[config.mk]
export PLATFORM = asap7
export DESIGN_NAME = bcd_display_scanner_flat
export DESIGN_NICKNAME = d
export VERILOG_FILES = /design/src/rtl/bcd_display_scanner_pkg.sv /design/src/rtl/bcd_display_scanner_if.sv /design/src/rtl/bcd_to_7seg.sv /design/src/rtl/bcd_display_scanner.sv /design/src/flat_wrapper.sv
export SDC_FILE = /design/constraint.sdc
export NUM_CORES = 1
export LEC_CHECK = 0
export ABC_AREA = 0
export ABC_CLOCK_PERIOD_IN_PS = 540
export BUFFER_PORTS_ARGS = -buffer_cell BUFx4_ASAP7_75t_R
export CORE_ASPECT_RATIO = 1.1
export CORE_UTILIZATION = 30
export CORNER = TC
export DETAILED_ROUTE_END_ITERATION = 7
export PLACE_DENSITY = 0.61
export SYNTH_ARGS = -nofsm -noshare
export SYNTH_HDL_FRONTEND = slang
export SYNTH_SLANG_ARGS = --single-unit
[constraint.sdc]
# times in ps, capacitances in fF
create_clock -name clk -period 540 [get_ports clk]
set_input_delay 108 -clock clk [delete_from_list [all_inputs] [get_ports clk]]
set_output_delay 108 -clock clk [all_outputs]
set_load 2 [all_outputs]
[src/rtl/bcd_display_scanner_pkg.sv]
// Shared constants and types for the multiplexed BCD display scanner.
// Segment vectors are {g,f,e,d,c,b,a}, active-high.
package bcd_display_scanner_pkg;

  localparam int SEG_A = 0;
  localparam int SEG_B = 1;
  localparam int SEG_C = 2;
  localparam int SEG_D = 3;
  localparam int SEG_E = 4;
  localparam int SEG_F = 5;
  localparam int SEG_G = 6;

  localparam logic [6:0] SEG_0    = 7'b0111111;
  localparam logic [6:0] SEG_1    = 7'b0000110;
  localparam logic [6:0] SEG_2    = 7'b1011011;
  localparam logic [6:0] SEG_3    = 7'b1001111;
  localparam logic [6:0] SEG_4    = 7'b1100110;
  localparam logic [6:0] SEG_5    = 7'b1101101;
  localparam logic [6:0] SEG_6    = 7'b1111101;
  localparam logic [6:0] SEG_7    = 7'b0000111;
  localparam logic [6:0] SEG_8    = 7'b1111111;
  localparam logic [6:0] SEG_9    = 7'b1101111;
  localparam logic [6:0] SEG_DASH = 7'b1000000;
  localparam logic [6:0] SEG_OFF  = 7'b0000000;

  typedef enum logic {
    BLINK_ON  = 1'b0,
    BLINK_OFF = 1'b1
  } blink_e;

endpackage

[src/rtl/bcd_display_scanner_if.sv]
// Counter-chain side inputs and display-pin side outputs of the scanner.
// master drives digits/controls, slave is the scanner itself.
interface bcd_display_scanner_if #(
  parameter int NUM_DIGITS = 6
);
  import bcd_display_scanner_pkg::*;

  logic                    en;
  logic [4*NUM_DIGITS-1:0] bcd_in;
  logic [NUM_DIGITS-1:0]   dp_in;
  logic [NUM_DIGITS-1:0]   blank_mask;
  logic [NUM_DIGITS-1:0]   blink_mask;
  logic                    lz_blank;
  logic [6:0]              seg;
  logic                    dp;
  logic [NUM_DIGITS-1:0]   an;
  logic [2:0]              digit_idx;
  logic                    frame_start;

  modport master (
    output en, bcd_in, dp_in, blank_mask, blink_mask, lz_blank,
    input  seg, dp, an, digit_idx, frame_start
  );

  modport slave (
    input  en, bcd_in, dp_in, blank_mask, blink_mask, lz_blank,
    output seg, dp, an, digit_idx, frame_start
  );

endinterface

[src/rtl/bcd_to_7seg.sv]
// BCD to 7-segment decoder; codes 10..15 show a dash.
// Output polarity is applied here so the pins need no further inversion.
module bcd_to_7seg
  import bcd_display_scanner_pkg::*;
#(
  parameter bit SEG_ACT_LOW = 1'b1
) (
  input  logic [3:0] bcd_i,
  output logic [6:0] seg_o
);

  logic [6:0] seg_act;

  // Active-high segment pattern, then pin polarity
  always_comb begin
    seg_act = SEG_DASH;
    unique case (bcd_i)
      4'd0:    seg_act = SEG_0;
      4'd1:    seg_act = SEG_1;
      4'd2:    seg_act = SEG_2;
      4'd3:    seg_act = SEG_3;
      4'd4:    seg_act = SEG_4;
      4'd5:    seg_act = SEG_5;
      4'd6:    seg_act = SEG_6;
      4'd7:    seg_act = SEG_7;
      4'd8:    seg_act = SEG_8;
      4'd9:    seg_act = SEG_9;
      default: seg_act = SEG_DASH;
    endcase
    seg_o = seg_act ^ {7{SEG_ACT_LOW}};
  end

endmodule

[src/rtl/bcd_display_scanner.sv]
// Time-multiplexed 7-segment scanner: frame snapshot, leading-zero
// blanking, blink and a dead interval at the start of every digit slot.
module bcd_display_scanner
  import bcd_display_scanner_pkg::*;
#(
  parameter int NUM_DIGITS   = 6,
  parameter int SCAN_DIV     = 50000,
  parameter int DEAD_CYC     = 64,
  parameter int BLINK_FRAMES = 64,
  parameter bit SEG_ACT_LOW  = 1'b1,
  parameter bit AN_ACT_LOW   = 1'b1
) (
  input  logic clk,
  input  logic reset,
  bcd_display_scanner_if.slave bus
);

  localparam int N  = NUM_DIGITS;
  localparam int PW = $clog2(SCAN_DIV);
  localparam int BW = (BLINK_FRAMES > 1) ? $clog2(BLINK_FRAMES) : 1;

  localparam logic [6:0]   SEG_IDLE = SEG_OFF ^ {7{SEG_ACT_LOW}};
  localparam logic [N-1:0] AN_IDLE  = {N{AN_ACT_LOW}};

  logic [PW-1:0]  presc_q, presc_d;
  logic [2:0]     dig_q, dig_d;
  logic           slot_end, frame_end;

  logic [4*N-1:0] snap_bcd_q;
  logic [N-1:0]   snap_dp_q;
  logic [N-1:0]   snap_blank_q;
  logic [N-1:0]   snap_blink_q;
  logic           snap_vld_q;
  logic           snap_ld;

  blink_e         blink_q, blink_d;
  logic [BW-1:0]  bcnt_q, bcnt_d;
  logic           blink_off;

  logic [3:0]     cur_bcd;
  logic           cur_dp, cur_blank, cur_blink, cur_lz;
  logic           zero_run, dark, lit;
  logic [6:0]     seg_dec;

  logic [6:0]     seg_q, seg_d;
  logic           dp_q, dp_d;
  logic [N-1:0]   an_q, an_d;
  logic [2:0]     idx_q;
  logic           fs_q, fs_d;

  // Prescaler and digit counter advance; both hold while disabled
  always_comb begin
    slot_end  = bus.en && (presc_q == PW'(SCAN_DIV - 1));
    frame_end = slot_end && (dig_q == 3'(N - 1));
    presc_d   = presc_q;
    dig_d     = dig_q;
    if (bus.en) begin
      if (slot_end) begin
        presc_d = '0;
        dig_d   = frame_end ? 3'd0 : dig_q + 3'd1;
      end else begin
        presc_d = presc_q + 1'b1;
      end
    end
  end

  // Scan counters
  always_ff @(posedge clk or posedge reset) begin
    if (reset) begin
      presc_q <= '0;
      dig_q   <= '0;
    end else begin
      presc_q <= presc_d;
      dig_q   <= dig_d;
    end
  end

  // Snapshot on frame wrap; the first enabled cycle after reset also
  // loads so the very first frame shows live data instead of zeros
  assign snap_ld = bus.en && (frame_end || !snap_vld_q);

  // Frame-coherent copy of digit data and masks
  always_ff @(posedge clk or posedge reset) begin
    if (reset) begin
      snap_bcd_q   <= '0;
      snap_dp_q    <= '0;
      snap_blank_q <= '0;
      snap_blink_q <= '0;
      snap_vld_q   <= 1'b0;
    end else if (snap_ld) begin
      snap_bcd_q   <= bus.bcd_in;
      snap_dp_q    <= bus.dp_in;
      snap_blank_q <= bus.blank_mask;
      snap_blink_q <= bus.blink_mask;
      snap_vld_q   <= 1'b1;
    end
  end

  // Blink state register
  always_ff @(posedge clk or posedge reset) begin
    if (reset) begin
      blink_q <= BLINK_ON;
      bcnt_q  <= '0;
    end else begin
      blink_q <= blink_d;
      bcnt_q  <= bcnt_d;
    end
  end

  // Blink next state: toggle phase every BLINK_FRAMES frames
  always_comb begin
    blink_d = blink_q;
    bcnt_d  = bcnt_q;
    if (frame_end) begin
      if (bcnt_q == BW'(BLINK_FRAMES - 1)) begin
        bcnt_d  = '0;
        blink_d = (blink_q == BLINK_ON) ? BLINK_OFF : BLINK_ON;
      end else begin
        bcnt_d = bcnt_q + 1'b1;
      end
    end
  end

  // Blink output decode
  always_comb begin
    blink_off = (blink_q == BLINK_OFF);
  end

  // Select current digit and walk zeros down from the top for LZ
  always_comb begin
    cur_bcd   = '0;
    cur_dp    = 1'b0;
    cur_blank = 1'b0;
    cur_blink = 1'b0;
    cur_lz    = 1'b0;
    zero_run  = 1'b1;
    for (int i = N - 1; i >= 0; i--) begin
      zero_run = zero_run && (snap_bcd_q[4*i +: 4] == 4'd0);
      if (dig_q == 3'(i)) begin
        cur_bcd   = snap_bcd_q[4*i +: 4];
        cur_dp    = snap_dp_q[i];
        cur_blank = snap_blank_q[i];
        cur_blink = snap_blink_q[i];
        cur_lz    = bus.lz_blank && zero_run && (i != 0);
      end
    end
    dark = cur_blank || (cur_blink && blink_off) || cur_lz;
    lit  = bus.en && (presc_q >= PW'(DEAD_CYC)) && !dark;
  end

  bcd_to_7seg #(
    .SEG_ACT_LOW (SEG_ACT_LOW)
  ) u_dec (
    .bcd_i (cur_bcd),
    .seg_o (seg_dec)
  );

  // Pin values for the next cycle; segments stay off while not lit
  always_comb begin
    an_d = AN_IDLE;
    for (int i = 0; i < N; i++) begin
      if (lit && (dig_q == 3'(i))) begin
        an_d[i] = ~AN_ACT_LOW;
      end
    end
    seg_d = lit ? seg_dec : SEG_IDLE;
    dp_d  = lit ? (cur_dp ^ SEG_ACT_LOW) : SEG_ACT_LOW;
    fs_d  = bus.en && (presc_q == '0) && (dig_q == 3'd0);
  end

  // Output registers
  always_ff @(posedge clk or posedge reset) begin
    if (reset) begin
      an_q  <= AN_IDLE;
      seg_q <= SEG_IDLE;
      dp_q  <= SEG_ACT_LOW;
      idx_q <= '0;
      fs_q  <= 1'b0;
    end else begin
      an_q  <= an_d;
      seg_q <= seg_d;
      dp_q  <= dp_d;
      idx_q <= dig_q;
      fs_q  <= fs_d;
    end
  end

  assign bus.an          = an_q;
  assign bus.seg         = seg_q;
  assign bus.dp          = dp_q;
  assign bus.digit_idx   = idx_q;
  assign bus.frame_start = fs_q;

endmodule

[src/flat_wrapper.sv]
// flat-port wrapper written by rule: the top's interface ports become plain ports
module bcd_display_scanner_flat import bcd_display_scanner_pkg::*;
#(
  parameter int NUM_DIGITS   = 6,
  parameter int SCAN_DIV     = 50000,
  parameter int DEAD_CYC     = 64,
  parameter int BLINK_FRAMES = 64,
  parameter bit SEG_ACT_LOW  = 1'b1,
  parameter bit AN_ACT_LOW   = 1'b1
)
  (clk, reset, bus_en, bus_bcd_in, bus_dp_in, bus_blank_mask, bus_blink_mask, bus_lz_blank, bus_seg, bus_dp, bus_an, bus_digit_idx, bus_frame_start);
  bcd_display_scanner_if #(.NUM_DIGITS(NUM_DIGITS)) bus_i ();
  input  logic clk;
  input  logic reset;
  input wire logic [$bits(bus_i.en)-1:0] bus_en;
  input wire logic [$bits(bus_i.bcd_in)-1:0] bus_bcd_in;
  input wire logic [$bits(bus_i.dp_in)-1:0] bus_dp_in;
  input wire logic [$bits(bus_i.blank_mask)-1:0] bus_blank_mask;
  input wire logic [$bits(bus_i.blink_mask)-1:0] bus_blink_mask;
  input wire logic [$bits(bus_i.lz_blank)-1:0] bus_lz_blank;
  output wire logic [$bits(bus_i.seg)-1:0] bus_seg;
  output wire logic [$bits(bus_i.dp)-1:0] bus_dp;
  output wire logic [$bits(bus_i.an)-1:0] bus_an;
  output wire logic [$bits(bus_i.digit_idx)-1:0] bus_digit_idx;
  output wire logic [$bits(bus_i.frame_start)-1:0] bus_frame_start;
  assign bus_i.en = bus_en;
  assign bus_i.bcd_in = bus_bcd_in;
  assign bus_i.dp_in = bus_dp_in;
  assign bus_i.blank_mask = bus_blank_mask;
  assign bus_i.blink_mask = bus_blink_mask;
  assign bus_i.lz_blank = bus_lz_blank;
  assign bus_seg = bus_i.seg;
  assign bus_dp = bus_i.dp;
  assign bus_an = bus_i.an;
  assign bus_digit_idx = bus_i.digit_idx;
  assign bus_frame_start = bus_i.frame_start;
  bcd_display_scanner #(.NUM_DIGITS(NUM_DIGITS), .SCAN_DIV(SCAN_DIV), .DEAD_CYC(DEAD_CYC), .BLINK_FRAMES(BLINK_FRAMES), .SEG_ACT_LOW(SEG_ACT_LOW), .AN_ACT_LOW(AN_ACT_LOW)) u_core (.clk(clk), .reset(reset), .bus(bus_i));
endmodule
==> impl_metrics.tcl, run 1 <==
set metrics [dict create \
    nFillCells 997 \
    worst_ep_arrival_time_ps 440 \
    pwr-share-seq 0.529 \
    hold_class "flop to flop" \
    setup_viol 0 \
    drc 0 \
    hold_start "u_core.snap_vld_q" \
    crit_path_end_kind "flop" \
    cts_buffer_depth 2 \
    ff2ff_setup_slack_ps 150 \
    async_flop_share 1.00 \
    drive_above_1_share 0.339 \
    p_sw_frac 0.321 \
    first_pass_iters 4 \
    rows 55 \
    die_area_um2 268 \
    r2r-start "u_core.presc_q[2]" \
    grt-ovfl-total 0 \
    synth.area.top_cells "DFFASRHQNx1 (53%), NAND2x1 (8.2%), OA21x2 (7.9%)" \
    synth_common_cells "DFFASRHQNx1 (87), NAND2x1 (58), OA21x2 (48), INVx1 (37), OR3x1 (24)" \
    worst_slack_ps 150 \
    ys_types 33 \
    setup-tns-final_ps 0 \
    rsz0062_at_grt "no" \
    n_antenna_cell 0 \
    io_pins 64 \
    p_comb_frac 0.210 \
    grt_max_degree 53 \
    status "completed" \
    dpl.hpwl_um 917 \
    syn_area_um2 62.0 \
    fmax_mhz 2560 \
    synth.avg_cell_area_um2 0.157 \
    cts_setup_buffers 0 \
    initial_utilization 0.306 \
    post-place-ws_ps 110 \
    yosysSeqAreaShare 0.532 \
    critPathMaxFanout 26 \
    synth_flop_cell "DFFASRHQNx1" \
    grt_usage 0.0560 \
    cts.repair.resized 0 \
    finClkSkew_ps 4.69 \
    cts.sinks 87 \
    drt-m2-wl_um 503 \
    cts_root_buf "BUFx4" \
    htreeDepth 3 \
    cts_tree "done" \
    finalMaxSlewViolations 0 \
    numCtsBuffers 9 \
    critical_path.reg2reg.endpoint "u_core.snap_bcd_q[15]" \
    post-route-period-util 0.723 \
    relSlewSlack 0.589 \
    netlist_instances 395 \
    route.m4.wl_um 97 \
    core_area_um2 203 \
    gp_congestion 0.572 \
    synth_top_cell_by_area "DFFASRHQNx1" \
    clock_power_share 0.261 \
    leakagePower_nw 52.5 \
    detail-route-antenna-nets 0 \
    drt_iter0_markers 134 \
    port_buffers 63 \
    ys.warnings.count 1 \
    synth.most_common_cell "DFFASRHQNx1" \
    cp.required_ps 589 \
    clk_pin_slew_ps 26 \
    final_util 0.374 \
    hold_path_end "u_core.snap_vld_q" \
    holdPathStages 1 \
    die_w_um 15.7 \
    cp-start-kind "flop" \
    p_switching_w 0.000128 \
    grt_pass1_wl_um 1890 \
    floorplan.die.height_um 17.1 \
    totalWireLength_um 1200 \
    r2r_cells 8 \
    synth_top_area_share 0.532 \
    synth-seq-cells 87 \
    tightestPinTransition_ps 132 \
    p_int_w 0.000269 \
    fin_crit_ps 390 \
    drv_cap 0 \
    syn2layout_area_growth_pct 22.4 \
    power_density_mw_per_mm2 5230 \
    path_class "flop to flop" \
    dr_total_vias 3970 \
    hold_viol_final 0 \
    grt_pass1_vias 3768 \
    nets 587 \
    wl_m3_um 560 \
    insertion_delay_ps 66 \
    wl_per_cell_um 1.83 \
    hold_buffers 0 \
    vdd_ir_drop_max_mv 1.38 \
    viasPerCell 6.06 \
]
-- final cells by class --
| class | count | area [µm²] | share of cell area |
|---|---|---|---|
| clock inverter | 6 | 0.758 | 0.00998 |
| tie | 87 | 3.81 | 0.0501 |
| timing repair buffer | 69 | 7.19 | 0.0947 |
| inverter | 40 | 1.85 | 0.0244 |
| sequential | 87 | 33.0 | 0.434 |
| tap | 110 | 3.21 | 0.0422 |
| multi-input combinational | 247 | 25.2 | 0.332 |
| clock buffer | 9 | 0.919 | 0.0121 |
-- per-layer routing --
metal,GRT usage,up-vias,part of all wire
M7,0,-,0
M6,0,0,0
M5,0.0229,0,0.032
M4,0.0156,42,0.081
M3,0.104,220,0.47
M2,0.133,2184,0.42
M1,-,1524,-
-- kinds of logic after synthesis --
kind of cell / count (synthesis) / share of synthesized area
AO/OA/AOI/OAI: 94 / 0.166
other: 1 / 0.000705
AND/OR/NAND/NOR: 137 / 0.199
XOR/XNOR: 16 / 0.0416
buffers and inverters: 60 / 0.0609
flip-flops: 87 / 0.532
-- sequential cells by signal (all words and copies together), names as in the netlist --
register / flops
u_core.bcnt_q: 6
u_core.blink_off: 1
u_core.bus.an: 6
u_core.bus.digit_idx: 3
u_core.bus.dp: 1
u_core.bus.frame_start: 1
u_core.bus.seg: 7
u_core.dig_q: 3
u_core.presc_q: 16
u_core.snap_bcd_q: 24
u_core.snap_blank_q: 6
u_core.snap_blink_q: 6
u_core.snap_dp_q: 6
u_core.snap_vld_q: 1
-- power groups by stage --
stage / clock [W] / sequential (W) / combinational [W]
2_1_floorplan: 0 / 0.000209 / 0.0000703
3_3_place_gp: 0 / 0.000215 / 0.0000825
3_5_place_dp: 0 / 0.000215 / 0.0000834
4_1_cts: 0.000107 / 0.000210 / 0.0000836
5_1_grt: 0.000112 / 0.000212 / 0.0000874
6_report: 0.000104 / 0.000210 / 0.0000834
-- cell usage in the layout, fill, tap and decap left out, types with 2 or more instances in the layout --
cell | Yosys | final
AO21x1 | 13 | 13
BUFx4 | 0 | 72
AOI21x1 | 3 | 3
OA22x2 | 2 | 2
NAND2x1 | 58 | 58
TIEHIx1 | 1 | 87
OR4x1 | 5 | 5
AND4x1 | 5 | 5
AND5x1 | 5 | 5
AND3x1 | 7 | 7
INVx1 | 37 | 36
AO221x1 | 3 | 3
INVx4 | 0 | 2
XNOR2x2 | 5 | 5
BUFx3 | 9 | 2
XOR2x2 | 10 | 10
OA21x2 | 48 | 48
OR5x1 | 2 | 2
OR2x2 | 12 | 12
OA211x2 | 5 | 5
INVx3 | 2 | 5
NOR2x1 | 6 | 6
DFFASRHQNx1 | 87 | 87
OAI22x1 | 6 | 6
BUFx6f | 5 | 4
AO32x1 | 2 | 2
AND2x2 | 13 | 13
OAI21x1 | 9 | 9
OR3x1 | 24 | 24
-- worst max-delay path, cell delays in order, from the launching register on --
cell,delay (ps)
DFFASRHQNx1,77
OR4x1,43
OR4x1,48
OR3x1,35
OR2x2,29
AO21x2,50
BUFx6f,42
NAND2x1,18
OA21x2,24
-- how the worst max path moves through the flow --
stage	endpoint	slack [ps]	from	depth (start not counted)
final	u_core.snap_bcd_q[15]	150	u_core.presc_q[2]	8
after global routing	u_core.snap_bcd_q[12]	142	u_core.presc_q[1]	8
after CTS	u_core.snap_bcd_q[15]	152	u_core.presc_q[2]	8
after detailed placement	u_core.snap_bcd_q[15]	110	bus_en	9
after global placement	u_core.snap_bcd_q[19]	116	bus_en	9
after floorplan	u_core.bus.an[0]	77	reset	1
-- through the flow --
step	power [W]	hold WS (ps)	cell area [µm²]	instances
floorplan	0.000279	53.9	65.8	481
global placement	0.000297	55.3	74.3	640
detailed placement	0.000298	55.5	74.3	640
CTS	0.000400	54.5	75.9	655
global route	0.000411	56.9	75.9	655
finish	0.000397	54.3	75.9	655
(Power assumes the default switching activity.)
==> run 2, diff against run 1 <==
--- a/config.mk
+++ b/config.mk
@@ -6,7 +6,7 @@
 export NUM_CORES = 1
 export LEC_CHECK = 0
 export ABC_AREA = 0
-export ABC_CLOCK_PERIOD_IN_PS = 540
+export ABC_CLOCK_PERIOD_IN_PS = 400
 export BUFFER_PORTS_ARGS = -buffer_cell BUFx4_ASAP7_75t_R
 export CORE_ASPECT_RATIO = 1.1
 export CORE_UTILIZATION = 30
==> constraint.sdc (replaced) <==
# times in ps, capacitances in fF
create_clock -name clk -period 400 [get_ports clk]
set_input_delay 80 -clock clk [delete_from_list [all_inputs] [get_ports clk]]
set_output_delay 80 -clock clk [all_outputs]
set_load 2 [all_outputs]
==> impl_metrics.tcl, run 2 (synthesis results as in run 1) <==
set metrics [dict create \
    status "completed" \
    grt_pass1_vias 3745 \
    final_util 0.377 \
    nets 592 \
    fmax_mhz 2740 \
    io_pins 64 \
    die_w_um 15.7 \
    path_class "flop to flop" \
    grt_max_degree 55 \
    grt_pass1_wl_um 1920 \
    critPathMaxFanout 25 \
    clk_pin_slew_ps 26 \
    ff2ff_setup_slack_ps 35 \
    tightestPinTransition_ps 127 \
    die_area_um2 268 \
    first_pass_iters 3 \
    dr_total_vias 4074 \
    relSlewSlack 0.602 \
    detail-route-antenna-nets 0 \
    route.m4.wl_um 88 \
    cp.required_ps 449 \
    cts_setup_buffers 0 \
    drc 0 \
    cts_root_buf "BUFx4" \
    cts_buffer_depth 2 \
    leakagePower_nw 53.7 \
    dpl.hpwl_um 908 \
    htreeDepth 3 \
    numCtsBuffers 9 \
    floorplan.die.height_um 17.1 \
    mostFrequentLayoutCells "DFFASRHQNx1 (87), TIEHIx1 (87), BUFx4 (72)" \
    rsz0062_at_grt "no" \
    cts_tree "done" \
    clock_power_share 0.280 \
    drv_cap 0 \
    gp_congestion 0.560 \
    pwr-share-seq 0.513 \
    viasPerCell 6.16 \
    hold_class "primary input to asynchronous set/reset pin" \
    p_int_w 0.000382 \
    drive_above_1_share 0.347 \
    final_cells 661 \
    highest_layer "M5" \
    core_area_um2 203 \
    fin_crit_ps 365 \
    n_antenna_cell 0 \
    insertion_delay_ps 66 \
    rows 55 \
    regMostFlops "u_core.snap_bcd_q" \
    cp-start-kind "flop" \
    cts.sinks 87 \
    port_buffers 63 \
    grt_usage 0.0571 \
    totalWireLength_um 1200 \
    syn2layout_area_growth_pct 23.3 \
    post-route-period-util 0.911 \
    drt-m2-wl_um 507 \
    initial_utilization 0.306 \
    crit_path_end_kind "flop" \
    crit_end "u_core.snap_bcd_q[11]" \
    hold_viol_final 0 \
    setup_viol 0 \
    p_switching_w 0.000170 \
    vdd_ir_drop_max_mv 1.61 \
    p_comb_frac 0.206 \
    p_sw_frac 0.307 \
    power_density_mw_per_mm2 7220 \
    grt-ovfl-total 0 \
    critical_path.reg2reg.endpoint "u_core.snap_bcd_q[11]" \
    wl_m3_um 552 \
    worst_ep_arrival_time_ps 413 \
    finalMaxSlewViolations 0 \
    power_w 0.000552 \
    post-place-cells 645 \
    drt_iter0_markers 112 \
    setup.worst_path.start "u_core.presc_q[1]" \
    r2r-start "u_core.presc_q[1]" \
    hold_buffers 0 \
    wl_per_cell_um 1.81 \
    setup-tns-final_ps 0 \
    r2r_cells 8 \
    largest_register_ffs 24 \
    cts.repair.resized 0 \
    finClkSkew_ps 4.54 \
]
run 2: changes by cell type in the layout (fill, tap and decap cells not counted), sizes merged:
| cell | previous run | this run |
|---|---|---|
| CKINVDC | 1 | 0 |
| INV | 45 | 44 |
| BUF | 78 | 86 |
run 2: worst max-delay path: stages, from the launching register on:
cell         delay [ps]
DFFASRHQNx1          80
OR4x1                42
OR4x1                47
OR3x1                34
OR2x2                28
AO21x2               36
BUFx6f               33
NAND2x1              18
OA21x2               24
run 2: power groups by stage:
stage               logic [W]  registers, W  clock network, W
floorplan           0.0000950      0.000281                 0
global placement     0.000112      0.000290                 0
finish               0.000114      0.000283          0.000155
CTS                  0.000114      0.000283          0.000158
global route         0.000120      0.000286          0.000166
detailed placement   0.000114      0.000289                 0
run 2: how the worst min path moves through the flow:
stage                           start                   end  slack (ps)
floorplan           u_core.snap_vld_q     u_core.snap_vld_q          54
global placement    u_core.snap_vld_q     u_core.snap_vld_q          56
detailed placement  u_core.snap_vld_q     u_core.snap_vld_q          56
CTS                     bus_bcd_in[9]  u_core.snap_bcd_q[9]          37
global route            bus_bcd_in[7]  u_core.snap_bcd_q[7]          34
finish                          reset   u_core.snap_dp_q[3]          39
run 2: metrics by stage:
step	hold WS (ps)	setup slack [ps]	instance area, µm²
finish	38.8	35.5	76.5
global route	33.9	24.4	76.5
CTS	37.3	36.6	76.5
detailed placement	56.0	18.9	74.8
global placement	55.9	20.8	74.8
floorplan	53.9	56.7	65.8
run 2: metal layers:
metal,track usage,up-vias
M1,-,1535
M7,0,-
M6,0,0
M3,0.102,199
M5,0.0269,0
M4,0.0154,41
M2,0.138,2299
run 2: cell type report:
class | instances | area, µm²
tie | 87 | 3.81
timing repair buffer | 74 | 7.68
clock inverter | 4 | 0.335
tap | 110 | 3.21
sequential | 87 | 33.0
fill | 1016 | 126
clock buffer | 12 | 1.37
inverter | 40 | 1.85
multi-input combinational | 247 | 25.2
==> run 3, diff against run 2 <==
--- a/config.mk
+++ b/config.mk
@@ -6,7 +6,7 @@
 export NUM_CORES = 1
 export LEC_CHECK = 0
 export ABC_AREA = 0
-export ABC_CLOCK_PERIOD_IN_PS = 400
+export ABC_CLOCK_PERIOD_IN_PS = 410
 export BUFFER_PORTS_ARGS = -buffer_cell BUFx4_ASAP7_75t_R
 export CORE_ASPECT_RATIO = 1.1
 export CORE_UTILIZATION = 30
==> constraint.sdc (replaced) <==
# times in ps, capacitances in fF
create_clock -name clk -period 410 [get_ports clk]
set_input_delay 82 -clock clk [delete_from_list [all_inputs] [get_ports clk]]
set_output_delay 82 -clock clk [all_outputs]
set_load 2 [all_outputs]
==> impl_metrics.tcl, run 3 (synthesis results as in run 1) <==
set metrics [dict create \
    grt_max_degree 63 \
    clock_power_share 0.292 \
    wl_per_cell_um 1.81 \
    grt_pass1_vias 3777 \
    setup_viol 0 \
    route.m4.wl_um 95 \
    worst_ep_arrival_time_ps 426 \
    setup-tns-final_ps 0 \
    drt_iter0_markers 136 \
    r2r-start "u_core.presc_q[1]" \
    clk_pin_slew_ps 26 \
    initial_utilization 0.306 \
    mostFrequentLayoutCells "DFFASRHQNx1 (87), TIEHIx1 (87), BUFx4 (72)" \
    cts_root_buf "BUFx4" \
    multiInputGateArea_um2 25.2 \
    floorplan.die.height_um 17.1 \
    hold_class "primary input to flop" \
    cts.repair.resized 0 \
    regArea_um2 33.0 \
    highest_layer "M5" \
    port_buffers 63 \
    totalWireLength_um 1190 \
    holdPathStages 2 \
    rows 55 \
    r2r_cells 8 \
    dpl.hpwl_um 916 \
    nets 591 \
    largest_register_ffs 24 \
    cts.sinks 87 \
    wl_m3_um 552 \
    status "completed" \
    p_comb_frac 0.202 \
    ff2ff_setup_slack_ps 31 \
    fin_crit_ps 379 \
    p_int_w 0.000388 \
    cp.required_ps 457 \
    grt_pass1_wl_um 1930 \
    viasPerCell 6.14 \
    detail-route-antenna-nets 0 \
    critPathMaxFanout 37 \
    numCtsBuffers 9 \
    p_sw_frac 0.291 \
    syn2layout_area_growth_pct 23.0 \
    cts_setup_buffers 0 \
    io_pins 64 \
    drt-m2-wl_um 503 \
    grt-ovfl-total 0 \
    hold_path_end "u_core.snap_blank_q[5]" \
    path_class "flop to flop" \
    regMostFlops "u_core.snap_bcd_q" \
    htreeDepth 3 \
    cp-start-kind "flop" \
    hold_viol_final 0 \
    drive_above_1_share 0.344 \
    critical_path.reg2reg.endpoint "u_core.snap_bcd_q[22]" \
    p_switching_w 0.000160 \
    holdWs_ps 43.3 \
    power_w 0.000548 \
    power_density_mw_per_mm2 7180 \
    grt_usage 0.0571 \
    pwr-share-seq 0.506 \
    insertion_delay_ps 64 \
    vdd_ir_drop_max_mv 1.67 \
    tightestPinTransition_ps 243 \
    relSlewSlack 0.241 \
    fmax_mhz 2640 \
    n_antenna_cell 0 \
    rsz0062_at_grt "no" \
    hold_start "bus_blank_mask[5]" \
    finClkSkew_ps 4.36 \
    cts_buffer_depth 2 \
    finalMaxSlewViolations 0 \
    hold_buffers 0 \
    gp_congestion 0.562 \
    crit_path_end_kind "flop" \
    nFillCells 970 \
    dr_total_vias 4047 \
    drv_cap 0 \
    first_pass_iters 4 \
    die_w_um 15.7 \
    post-route-period-util 0.924 \
    leakagePower_nw 53.0 \
    cts_tree "done" \
    core_area_um2 203 \
    drc 0 \
    die_area_um2 268 \
]
[run 3: through the flow]
step | instances | setup WS [ps] | utilization | area, µm²
2_1_floorplan | 481 | 66.7 | - | 65.8
3_3_place_gp | 644 | 36.3 | 0.367 | 74.4
3_5_place_dp | 644 | 31.0 | 0.367 | 74.4
4_1_cts | 659 | 39.4 | 0.376 | 76.3
5_1_grt | 659 | 27.8 | 0.376 | 76.3
6_report | 659 | 31.2 | 0.376 | 76.3
[run 3: layer usage]
layer  vias to the layer above  GRT usage
M7                           -          0
M6                           0          0
M1                        1531          -
M4                          39     0.0169
M5                           0     0.0235
M3                         201      0.105
M2                        2276      0.137
[run 3: layout make-up]
cell class / count / share of cell area
inverters: 40 / 0.0243
multi-input cells: 247 / 0.331
clock inverters: 1 / 0.00134
clock buffers: 14 / 0.0229
repair buffers: 73 / 0.0965
flip-flops and latches: 87 / 0.432
tie cells: 87 / 0.0499
well taps: 110 / 0.0420
[run 3: power by group through the flow]
stage | Combinational (W) | Clock, W | Sequential [W]
after floorplan | 0.0000927 | 0 | 0.000274
after global placement | 0.000109 | 0 | 0.000283
after detailed placement | 0.000111 | 0 | 0.000283
after CTS | 0.000111 | 0.000163 | 0.000277
after global routing | 0.000116 | 0.000170 | 0.000279
final | 0.000111 | 0.000160 | 0.000277
[run 3: how the worst max path moves through the flow]
stage                 startpoint                     to  slack, ps  depth (start not counted)
2_1_floorplan  u_core.presc_q[1]  u_core.snap_bcd_q[19]         67                          9
3_3_place_gp        bus_lz_blank      u_core.bus.seg[5]         36                          8
3_5_place_dp        bus_lz_blank      u_core.bus.seg[5]         31                          8
4_1_cts        u_core.presc_q[1]   u_core.snap_bcd_q[2]         39                          8
5_1_grt        u_core.presc_q[1]   u_core.snap_bcd_q[6]         28                          8
6_report       u_core.presc_q[1]  u_core.snap_bcd_q[22]         31                          8
[run 3: critical path: stages, from the launching register on]
cell and delay, ps:
DFFASRHQNx1 79, OR4x1 42, OR4x1 47, OR3x1 34, OR2x2 28, AO21x2 30, BUFx6f 26, NAND2x1 24
OA21x2 25
